[src/rtl/sift_pkg.sv]
// sift_pkg: shared types and helpers for the SIFT pipeline blocks.
//   dog_writer_state_t : sequencing states of the DoG writer
//   dog_width()        : signed DoG sample width for a given pixel depth
package sift_pkg;

    typedef enum logic [1:0] {
        IDLE,
        READ,
        DRAIN
    } dog_writer_state_t;

    // A difference of two unsigned N-bit pixels needs N+1 signed bits.
    function automatic int unsigned dog_width(input int unsigned bit_depth);
        return bit_depth + 1;
    endfunction

endpackage

[src/rtl/bram_read_pipe.sv]
// bram_read_pipe: LATENCY-deep shift register of {valid, address} that keeps
// each issued BRAM read address aligned with the data it returns.
//   clk, rst   : clock, asynchronous active-high reset
//   in_valid   : an address is being issued this cycle
//   in_addr    : the issued address
//   out_valid  : data for out_addr is present on the BRAM outputs this cycle
//   out_addr   : address matching the current BRAM data
//   active     : any read still in flight
module bram_read_pipe #(
    parameter int unsigned LATENCY = 2,
    parameter int unsigned ADDR_W  = 4
) (
    input  logic              clk,
    input  logic              rst,
    input  logic              in_valid,
    input  logic [ADDR_W-1:0] in_addr,
    output logic              out_valid,
    output logic [ADDR_W-1:0] out_addr,
    output logic              active
);

    logic [LATENCY-1:0] vld;
    logic [ADDR_W-1:0]  adr [LATENCY];

    always_ff @(posedge clk or posedge rst) begin
        if (rst) begin
            vld <= '0;
            for (int unsigned i = 0; i < LATENCY; i++) begin
                adr[i] <= '0;
            end
        end else begin
            vld[0] <= in_valid;
            adr[0] <= in_addr;
            for (int unsigned i = 1; i < LATENCY; i++) begin
                vld[i] <= vld[i-1];
                adr[i] <= adr[i-1];
            end
        end
    end

    assign out_valid = vld[LATENCY-1];
    assign out_addr  = adr[LATENCY-1];
    assign active    = |vld;

endmodule

[src/rtl/dog_writer.sv]
// dog_writer: streams two blurred images out of their BRAMs at one pixel per
// cycle and writes the signed per-pixel difference (hi - lo) into the DoG BRAM.
//   clk, rst_in          : clock, asynchronous active-high reset
//   enable               : start request, honoured only while idle
//   src_address          : read address to both source BRAMs
//   lo_data, hi_data     : unsigned pixels from the lower/higher-sigma images
//   dog_address, dog_data: DoG BRAM write port (dog_data signed, BIT_DEPTH+1)
//   dog_we               : DoG BRAM write enable
//   busy                 : high from start until done
//   done_writing         : one-cycle pulse after the last write
// Build option: define DOG_CONTRAST_ZERO_EN to write 0 for any difference whose
// magnitude is below CONTRAST_THRESHOLD.
module dog_writer
    import sift_pkg::*;
#(
    parameter int unsigned BIT_DEPTH          = 8,
    parameter int unsigned DIMENSION          = 4,
    parameter int unsigned READ_LATENCY       = 2,
    parameter int unsigned CONTRAST_THRESHOLD = 4
) (
    input  logic                                      clk,
    input  logic                                      rst_in,
    input  logic                                      enable,
    output logic [$clog2(DIMENSION*DIMENSION)-1:0]    src_address,
    input  logic [BIT_DEPTH-1:0]                      lo_data,
    input  logic [BIT_DEPTH-1:0]                      hi_data,
    output logic [$clog2(DIMENSION*DIMENSION)-1:0]    dog_address,
    output logic [BIT_DEPTH:0]                        dog_data,
    output logic                                      dog_we,
    output logic                                      busy,
    output logic                                      done_writing
);

    localparam int unsigned N  = DIMENSION * DIMENSION;
    localparam int unsigned AW = $clog2(N);
    localparam int unsigned DW = dog_width(BIT_DEPTH);
    localparam logic [AW-1:0] LAST_ADDR = AW'(N - 1);

    dog_writer_state_t state;

    logic          pipe_valid;
    logic [AW-1:0] pipe_addr;
    logic          pipe_active;
    logic [DW-1:0] diff_raw;
    logic [DW-1:0] wr_data;

    bram_read_pipe #(
        .LATENCY (READ_LATENCY),
        .ADDR_W  (AW)
    ) u_pipe (
        .clk       (clk),
        .rst       (rst_in),
        .in_valid  (state == READ),
        .in_addr   (src_address),
        .out_valid (pipe_valid),
        .out_addr  (pipe_addr),
        .active    (pipe_active)
    );

`ifdef DOG_CONTRAST_ZERO_EN
    logic [DW-1:0] diff_mag;
`endif

    always_comb begin
        diff_raw = DW'(hi_data) - DW'(lo_data);
        wr_data  = diff_raw;
`ifdef DOG_CONTRAST_ZERO_EN
        diff_mag = diff_raw[DW-1] ? (~diff_raw + DW'(1)) : diff_raw;
        if (diff_mag < DW'(CONTRAST_THRESHOLD)) begin
            wr_data = '0;
        end
`endif
    end

    always_ff @(posedge clk or posedge rst_in) begin
        if (rst_in) begin
            state        <= IDLE;
            src_address  <= '0;
            dog_address  <= '0;
            dog_data     <= '0;
            dog_we       <= 1'b0;
            busy         <= 1'b0;
            done_writing <= 1'b0;
        end else begin
            // Write register: one cycle behind the data/address alignment.
            dog_we <= pipe_valid;
            if (pipe_valid) begin
                dog_address <= pipe_addr;
                dog_data    <= wr_data;
            end

            done_writing <= 1'b0;

            case (state)
                IDLE: begin
                    if (enable) begin
                        state       <= READ;
                        busy        <= 1'b1;
                        src_address <= '0;
                    end
                end
                READ: begin
                    if (src_address == LAST_ADDR) begin
                        state <= DRAIN;
                    end else begin
                        src_address <= src_address + AW'(1);
                    end
                end
                DRAIN: begin
                    // Pipe empties on the same edge the last write registers,
                    // so done lands exactly one edge after that write.
                    if (!pipe_active) begin
                        state        <= IDLE;
                        busy         <= 1'b0;
                        done_writing <= 1'b1;
                    end
                end
                default: state <= IDLE;
            endcase
        end
    end

endmodule

[config.mk]
export PLATFORM = asap7
export DESIGN_NAME = dog_writer
export DESIGN_NICKNAME = d
export VERILOG_FILES = /design/src/rtl/sift_pkg.sv /design/src/rtl/bram_read_pipe.sv /design/src/rtl/dog_writer.sv
export SDC_FILE = /design/constraint.sdc
export NUM_CORES = 1
export LEC_CHECK = 0
export ABC_AREA = 1
export BUFFER_PORTS_ARGS = -buffer_cell BUFx2_ASAP7_75t_R
export CORE_MARGIN = 1
export CORE_UTILIZATION = 50
export CORNER = TC
export CTS_CLUSTER_DIAMETER = 30
export DETAILED_ROUTE_END_ITERATION = 8
export PLACE_DENSITY = 0.77
export SYNTH_ARGS = -nofsm -noshare
export SYNTH_HDL_FRONTEND = slang
export SYNTH_SLANG_ARGS = --single-unit
[constraint.sdc]
# times in ps, capacitances in fF
create_clock -name clk -period 205 [get_ports clk]
set_input_delay 20.5 -clock clk [delete_from_list [all_inputs] [get_ports clk]]
set_output_delay 20.5 -clock clk [all_outputs]
set_load 0.5 [all_outputs]
==> run_results.csv, run 1 <==
group,metric,value,unit
logic_synthesis,ys_top_cells_by_count,"43 x INVx1, 32 x DFFASRHQNx1, 19 x NOR2x1",
global_routing,gr-usage-m2,0.142,
global_routing,first_global_vias,1694,
timing,whs,3.15,ps
timing,finClkSkew,5.11,ps
detailed_routing,remaining_drc_errors,0,
cts,cts_tree,"built",
global_routing,overflow,0,
logic_synthesis,synth_ff_type,"DFFASRHQNx1",
place,dpl.hpwl,317,microns
pwr,ir_drop,5.10,mV
logic_synthesis,syn_area,25.0,sq um
critical_path,end_kind,"flop",
pwr,power,0.835,mW
hold_path,holdPathEnd,"busy",
status,status,"complete, but fails checks",
hold_path,hold_class,"in2reg",
timing,relSlewSlack,0.686,
logic_synthesis,synthAdderAreaFrac,0.00815,
timing,setup_slack,-7.79,ps
logic_synthesis,syn_area_per_cell,0.139,sq um
cts,cts_buffers,5,
critical_path,cp-start-kind,"flop",
place,port-buffer-count,38,
job,drv_cap,0,
critical_path,cp.required,245,ps
detailed_routing,post_drt_wl_per_cell,1.20,microns
timing,drv_slew,0,
cells_and_area,finalNonFillerCells,324,
global_routing,top_usage_layer,"M2",
detailed_routing,routed_wl,389,microns
global_routing,grt_use_m3,0.128,
critical_path,r2r_cells,8,
timing,fin_crit_sh,1.04,
logic_synthesis,synth_top_cell_by_area,"DFFASRHQNx1",
logic_synthesis,synthArstFlopShare,1.00,
detailed_routing,drtIter0Drc,17,
status,violations,"setup timing",
logic_synthesis,yosysSeqAreaShare,0.485,
timing,final.min_clock_period,213,ps
timing,hold_viol,0,
logic_synthesis,synth_comb_area_leader,"simple AND/OR/NAND/NOR gates",
cells_and_area,diodes,0,
timing,tightest_slew,101,ps
logic_synthesis,synth_most_common_cell,"INVx1",
detailed_routing,dr.pass1.iters,2,
critical_path,r2r-end,"src_address[1]",
timing,grt_setup_unrepaired,"true",
floorplan,die_x,9.08,microns
cts,htree_levels,2,
critical_path,path_class,"reg2reg",
cells_and_area,syn_to_final_growth,31.5,%
timing,finalSetupViolations,3,
logic_synthesis,yosysWarnings,1,
hold_path,hold_depth,4,
logic_synthesis,ys_ff_latch,32,
place,dp_cells,312,
cts,cts_root_buffer,"BUFx2",
floorplan,placeableCoreArea,47.4,sq um
detailed_routing,viasPerCell,5.23,
cts,clock_path_buffers,2,
pwr,powerDensity,25400,mW/mm^2
critical_path,critPathMaxFanout,3,
floorplan,fp-row-count,25,
cts,clk_pin_slew,31,ps
logic_synthesis,ys_types,31,
detailed_routing,vias,1696,
cells_and_area,drive_gt1_frac,0.354,
cells_and_area,final_area,32.9,sq um
global_routing,grt_start_max_net_pins,33,
detailed_routing,ant_nets,0,
global_routing,grt_pass1_wl,688,microns
logic_synthesis,synth_compound_area_frac,0.164,
global_routing,grt.total_usage,0.0683,
pwr,leakage,21.0,nW
place,gp_congestion,0.499,
critical_path,r2r_slack,-8,ps
timing,fin_tns_setup,-17.6,ps
logic_synthesis,synthTopCellsByArea,"DFFASRHQNx1 48%, INVx1 7.5%, XOR2x2 7.0%",
logic_synthesis,synth_top_area_share,0.485,
global_routing,grt_use_m4,0.0367,
logic_synthesis,netlist_instances,180,
critical_path,crit_arrival,252,ps
hold_path,hold_path.startpoint,"enable",
cts,worst_skew_pair.late_latency,52,ps
cts,clock-sinks,32,
detailed_routing,drt-m2-wl,148,microns
timing,max_freq,4.70,GHz
floorplan,start_util,0.528,
floorplan,die_area,82.4,sq um
critical_path,r2r_start,"src_address[1]",
floorplan,die_h,9.08,microns
cells_and_area,nets,293,
floorplan,io_pins,39,
logic_synthesis,synth_xor_xnor_area_share,0.0705,
detailed_routing,route.m4.wl,39,microns
detailed_routing,route.m3.wl,178,microns
place,dpl-instance-area,31.9,sq um
logic_synthesis,synthSimpleGateAreaFrac,0.168,
==> repair_timing <==
| action | in CTS | in global routing |
|---|---|---|
| setup buffers | 1 | 2 |
| gates resized for setup | 0 | 1 |
| hold endpoints to repair | 19 | 0 |
| pin swaps | 3 | 1 |
| hold buffers | 1 | 0 |
| setup endpoints to repair | 3 | 5 |
==> power by group <==
group,switching (mW),total (mW),leakage (nW),internal [mW]
Combinational,0.195,0.397,15.0,0.202
Clock,0.0624,0.114,0.793,0.0518
Sequential,0.0388,0.324,5.24,0.285
Total,0.297,0.835,21.0,0.539
==> worst max path at each step <==
stage / startpoint / to / slack [ps] / depth (start not counted)
5_1_grt: src_address[0] / src_address[1] / -14 / 8
6_report: src_address[1] / src_address[1] / -8 / 8
3_5_place_dp: lo_data[0] / dog_data[6] / -13 / 10
2_1_floorplan: src_address[0] / src_address[1] / -7 / 7
4_1_cts: src_address[0] / src_address[1] / -9 / 7
3_3_place_gp: lo_data[0] / dog_data[6] / -9 / 10
==> routing by layer <==
| layer | share of wire | vias to the layer above |
|---|---|---|
| M4 | 0.10 | 23 |
| M6 | 0 | 0 |
| M1 | - | 688 |
| M7 | 0 | - |
| M2 | 0.38 | 899 |
| M5 | 0.057 | 0 |
| M3 | 0.46 | 86 |
==> registers in the layout, summed over array words and instances, names as in the netlist <==
signal,flops
dog_we,1
u_pipe.vld,2
dog_address,4
done_writing,1
src_address,4
busy,1
u_pipe.adr,4
state,2
dog_data,9
u_pipe.out_addr,4
==> cells by family after synthesis <==
| group | after synthesis |
|---|---|
| buf+inv | 52 |
| simple gates | 45 |
| compound gates | 38 |
| flops | 32 |
| xor+xnor | 11 |
| fa+ha+maj | 1 |
| other cells | 1 |
==> worst max-delay path, stage by stage, from the launching register on <==
cell and delay, ps:
DFFASRHQNx1 72, INVx4 14, NAND2x2 10, NOR2x1 13, AO21x2 30, NAND2x2 14, INVx3 10, AO21x1 17
AND2x4 19
==> cell usage in the layout (no fill, tap or decap), types with 11 or more instances in the layout <==
master,synthesis,final
NAND2x1,16,16
INVx1,43,41
DFFASRHQNx1,32,32
XOR2x2,11,11
BUFx2,2,45
BUFx3,1,18
AO21x1,13,13
OAI21x1,11,11
TIEHIx1,1,32
NOR2x1,19,19
==> final cells by class <==
type / count / area, sq um
Timing Repair Buffer: 58 / 4.56
Fill cell: 275 / 14.5
Clock buffer: 7 / 0.642
Tap cell: 50 / 1.46
Inverter: 49 / 2.38
Clock inverter: 1 / 0.0729
Sequential cell: 32 / 12.1
Multi-Input combinational cell: 95 / 10.3
Tie cell: 32 / 1.40
==> per-stage QoR <==
step                      worst slack, ps   util
final                               -7.79  0.695
after global routing                -13.9  0.695
after CTS                           -8.88  0.691
after detailed placement            -13.0  0.672
after global placement              -8.67  0.672
after floorplan                     -6.91      -
(Power assumes the default switching activity.)
==> run 2, diff against run 1 <==
==> constraint.sdc (replaced) <==
# times in ps, capacitances in fF
create_clock -name clk -period 205 [get_ports clk]
set_input_delay 20.5 -clock clk [delete_from_list [all_inputs] [get_ports clk]]
set_output_delay 20.5 -clock clk [all_outputs]
set_load 1 [all_outputs]
==> run 2 against run 1 <==
The run still ends with setup timing unresolved. Via count up 0.59%. First-iteration DRC count up 24%. Combinational power up 3%. Sequential power about the same. Power up 1.4%. Final area unchanged. Routed wire length up 1.0%. Clock power about the same. Critical path depth unchanged. Global-route usage unchanged. Hold slack about the same. Largest power group unchanged.
==> run_results.csv, run 2 (synthesized netlist as in run 1, its figures left out) <==
group,metric,value,unit
detailed_routing,post_drt_wl_per_cell,1.21,microns
cells_and_area,regMostFlops,"dog_data",
cells_and_area,final_area,32.9,sq um
detailed_routing,remaining_drc_errors,0,
critical_path,path_class,"reg2reg",
cts,worst_skew_pair.late_latency,52,ps
place,dpl-instance-area,31.9,sq um
cts,cts_buffers,5,
cts,clock-sinks,32,
place,gp_congestion,0.499,
cells_and_area,fill_cells,275,
floorplan,start_util,0.528,
pwr,ir_drop,5.24,mV
critical_path,end_kind,"flop",
cells_and_area,final_common_cell,"BUFx2",
timing,max_freq,4.70,GHz
detailed_routing,drtIter0Drc,21,
critical_path,slowest_delay,72,ps
floorplan,io_pins,39,
cts,clk_pin_slew,32,ps
timing,finalSetupViolations,3,
cts,htree_levels,2,
floorplan,die_area,82.4,sq um
cells_and_area,nets,293,
floorplan,die_x,9.08,microns
job,drv_cap,0,
status,status,"complete, but fails checks",
place,dpl.hpwl,317,microns
critical_path,r2r_slack,-8,ps
critical_path,cp.required,245,ps
global_routing,first_global_vias,1697,
place,port-buffer-count,38,
floorplan,fp-row-count,25,
detailed_routing,vias,1706,
detailed_routing,routed_wl,393,microns
floorplan,placeableCoreArea,47.4,sq um
critical_path,r2r_cells,8,
cells_and_area,diodes,0,
detailed_routing,dr.pass1.iters,2,
detailed_routing,viasPerCell,5.27,
critical_path,crit_arrival,253,ps
global_routing,grt.total_usage,0.0683,
detailed_routing,ant_nets,0,
cts,cts_root_buffer,"BUFx2",
critical_path,slowest_stage,"DFFASRHQNx1",
place,dp_cells,312,
global_routing,overflow,0,
timing,finClkSkew,5.00,ps
timing,tightest_slew,100,ps
pwr,power,0.847,mW
critical_path,cp-start-kind,"flop",
hold_path,hold_class,"in2reg",
cts,cts_tree,"built",
critical_path,critPathMaxFanout,3,
cells_and_area,utilization,0.695,
detailed_routing,route.m3.wl,181,microns
place,post-place-ws,-13.0,ps
critical_path,crit_chain,"INVx4, NAND2x2, NOR2x1, AO21x2, NAND2x2, INVx3, AO21x1, AND2x4",
cts,clock_path_buffers,2,
timing,final.min_clock_period,213,ps
timing,fin_crit_sh,1.04,
timing,relSlewSlack,0.687,
global_routing,grt_pass1_wl,688,microns
status,violations,"setup timing",
pwr,powerDensity,25700,mW/mm^2
hold_path,hold_depth,4,
timing,fin_tns_setup,-18.0,ps
timing,hold_viol,0,
detailed_routing,drt-m2-wl,149,microns
floorplan,die_h,9.08,microns
timing,setup_slack,-7.95,ps
global_routing,grt_start_max_net_pins,33,
pwr,leakage,21.0,nW
timing,grt_setup_unrepaired,"true",
critical_path,path_common_cell,"NAND2x2",
timing,whs,3.12,ps
cells_and_area,syn_to_final_growth,31.5,%
detailed_routing,route.m4.wl,40,microns
timing,drv_slew,0,
cells_and_area,final_cell_mix,"45 x BUFx2, 41 x INVx1, 32 x DFFASRHQNx1, 32 x TIEHIx1, 19 x NOR2x1",
cells_and_area,drive_gt1_frac,0.354,
cells_and_area,finalNonFillerCells,324,
cells_and_area,largest_register_ffs,9,
-- run 2: final timing paths --
check	startpoint	end
max in group asynchronous	rst_in	dog_data[0]
min	hi_data[7]	dog_data[8]
min reg2reg	u_pipe.adr[7]	u_pipe.out_addr[3]
max	src_address[1]	src_address[1]
min in group asynchronous	rst_in	dog_address[0]
max reg2reg	src_address[1]	src_address[1]
-- run 2: metal layers --
layer  GRT usage  vias to the layer above  share of wire
M7             0                        -              0
M3         0.128                       86           0.46
M2         0.142                      909           0.38
M5        0.0308                        0          0.056
M4        0.0367                       23           0.10
M6             0                        0              0
M1             -                      688              -
-- run 2: area by class of cell --
class	instances	area, sq um	area share
inverter	49	2.38	0.0722
clock inverter	1	0.0729	0.00221
tie	32	1.40	0.0425
multi-input combinational	95	10.3	0.312
tap	50	1.46	0.0443
sequential	32	12.1	0.368
timing repair buffer	58	4.56	0.139
clock buffer	7	0.642	0.0195
-- run 2: critical path, delay by kind of cell, from the launching register on --
kind | cells | cell delay (ps)
AOI/OAI and AO/OA | 2 | 47
buffers and inverters | 2 | 24
DFF | 1 | 72
and+or+nand+nor | 4 | 56
-- run 2: what timing repair did --
| item | in CTS | in global routing |
|---|---|---|
| pin swaps | 3 | 1 |
| hold endpoints to repair | 19 | 0 |
| endpoints found under the setup margin | 4 | 5 |
| gates resized for setup | 0 | 1 |
| hold buffers | 1 | 0 |
| setup buffers | 2 | 1 |
-- run 2: power breakdown --
group,internal [mW],switching [mW],total [mW]
Sequential,0.285,0.0388,0.324
Combinational,0.202,0.206,0.408
Clock,0.0518,0.0627,0.115
==> run 3, diff against run 2 <==
- SETUP_SLACK_MARGIN: unset -> 2.0
==> run 3 against run 2 <==
The run still ends with setup timing unresolved. Routed wire length fell by 3.8%. Register-to-register slack barely moved. Clock power barely moved. Non-clock buffer count rose by 1. Clock skew fell by 0.33 ps. Hold slack improved by 0.27 ps. Largest power group unchanged.
==> run_results.csv, run 3 (synthesized netlist as in run 1, its figures left out) <==
group,metric,value,unit
hold_path,holdPathEnd,"dog_data[1]",
timing,setup_slack,-8.92,ps
global_routing,grt.total_usage,0.0657,
critical_path,critPathMaxFanout,4,
timing,finClkSkew,4.67,ps
detailed_routing,viasPerCell,5.25,
floorplan,fp-row-count,25,
global_routing,grt_pass1_wl,668,microns
pwr,ir_drop,5.49,mV
cells_and_area,diodes,0,
global_routing,first_global_vias,1651,
critical_path,r2r-end,"src_address[1]",
detailed_routing,routed_wl,378,microns
cells_and_area,final_cell_mix,"47 x BUFx2, 41 x INVx1, 32 x DFFASRHQNx1, 32 x TIEHIx1, 18 x NOR2x1",
timing,grt_setup_unrepaired,"true",
place,gp_congestion,0.490,
pwr,power,0.843,mW
detailed_routing,post_drt_wl_per_cell,1.16,microns
floorplan,start_util,0.528,
timing,whs,3.39,ps
timing,fin_tns_setup,-19.0,ps
cells_and_area,final_common_cell,"BUFx2",
cts,clock_path_buffers,2,
cells_and_area,multi_input_area,10.3,sq um
place,port-buffer-count,38,
floorplan,io_pins,39,
cells_and_area,fill_cells,268,
job,drv_cap,0,
detailed_routing,drtIter0Drc,27,
global_routing,overflow,0,
timing,final.min_clock_period,214,ps
cts,clk_pin_slew,30,ps
timing,hold_viol,0,
floorplan,die_h,9.08,microns
cts,cts_root_buffer,"BUFx2",
cts,cts_buffers,5,
detailed_routing,vias,1705,
timing,finalSetupViolations,3,
cts,worst_skew_pair.late_latency,52,ps
hold_path,hold_path.startpoint,"lo_data[1]",
timing,max_freq,4.67,GHz
place,dpl.hpwl,307,microns
status,status,"complete, but fails checks",
timing,fin_crit_sh,1.04,
critical_path,r2r_cells,7,
cells_and_area,ff_latch_area,12.1,sq um
critical_path,r2r_slack,-9,ps
critical_path,cp-start-kind,"flop",
detailed_routing,ant_nets,0,
global_routing,grt_start_max_net_pins,33,
timing,relSlewSlack,0.706,
cells_and_area,nets,294,
cts,cts_tree,"built",
critical_path,crit_arrival,251,ps
timing,drv_slew,0,
critical_path,end_kind,"flop",
detailed_routing,remaining_drc_errors,0,
critical_path,cp.required,242,ps
critical_path,r2r_start,"src_address[0]",
cells_and_area,largest_register_ffs,9,
pwr,leakage,21.1,nW
cells_and_area,drive_gt1_frac,0.360,
cells_and_area,syn_to_final_growth,32.0,%
floorplan,placeableCoreArea,47.4,sq um
cells_and_area,finalNonFillerCells,325,
status,violations,"setup timing",
cts,htree_levels,2,
pwr,powerDensity,25500,mW/mm^2
detailed_routing,dr.pass1.iters,4,
timing,tightest_slew,94.2,ps
place,dp_cells,311,
hold_path,hold_class,"in2reg",
cells_and_area,regMostFlops,"dog_data",
hold_path,hold_depth,3,
critical_path,path_class,"reg2reg",
floorplan,die_area,82.4,sq um
cts,clock-sinks,32,
floorplan,die_x,9.08,microns
[run 3: changes by cell type in the layout (fill, tap and decap cells not counted)]
cell	change
NOR2x1	-1
BUFx3	-1
BUFx2	+2
NOR2x2	+1
[run 3: what timing repair did]
| item | CTS | global route |
|---|---|---|
| pin swaps | 3 | 0 |
| setup endpoints to repair | 3 | 5 |
| setup buffers | 1 | 2 |
| hold endpoints to repair | 20 | 1 |
| hold buffers | 2 | 1 |
| gates resized for setup | 0 | 1 |
[run 3: worst max path at each step]
stage	start	to	slack, ps	cells after the start
after floorplan	src_address[0]	src_address[1]	-8	7
after global placement	lo_data[0]	dog_data[6]	-11	10
after detailed placement	lo_data[0]	dog_data[6]	-15	10
after CTS	src_address[0]	src_address[1]	-7	7
after global routing	src_address[1]	src_address[1]	-16	7
final	src_address[0]	src_address[1]	-9	7
[run 3: critical path, cell delays in order (launching register included)]
cell and delay (ps):
DFFASRHQNx1 69, INVx4 11, NAND2x2 14, NOR2x1 13
AO21x2 34, NAND2x2 18, AO21x1 22, AND2x4 18
[run 3: layout make-up]
cell class / count / share of cell area
Inverter: 49 / 0.0719
Timing Repair Buffer: 59 / 0.140
Multi-Input combinational cell: 95 / 0.313
Tap cell: 50 / 0.0441
Sequential cell: 32 / 0.367
Clock buffer: 7 / 0.0194
Clock inverter: 1 / 0.00221
Tie cell: 32 / 0.0424
[run 3: power breakdown]
| group | internal [mW] | switching [mW] |
|---|---|---|
| logic | 0.201 | 0.204 |
| registers | 0.285 | 0.0390 |
| clock network | 0.0518 | 0.0630 |
[run 3: per-stage QoR]
stage / instance area (sq um) / util / setup slack [ps]
after floorplan: 26.5 / - / -8.03
after global placement: 31.8 / 0.672 / -10.8
after detailed placement: 31.8 / 0.672 / -14.9
after CTS: 32.8 / 0.692 / -7.49
after global routing: 33.0 / 0.697 / -16.1
final: 33.0 / 0.697 / -8.92
[run 3: metal layers]
layer	GRT usage	routed length, microns
M6	0	0
M4	0.0346	42
M3	0.126	181
M5	0.0271	17
M7	0	0
M2	0.135	136
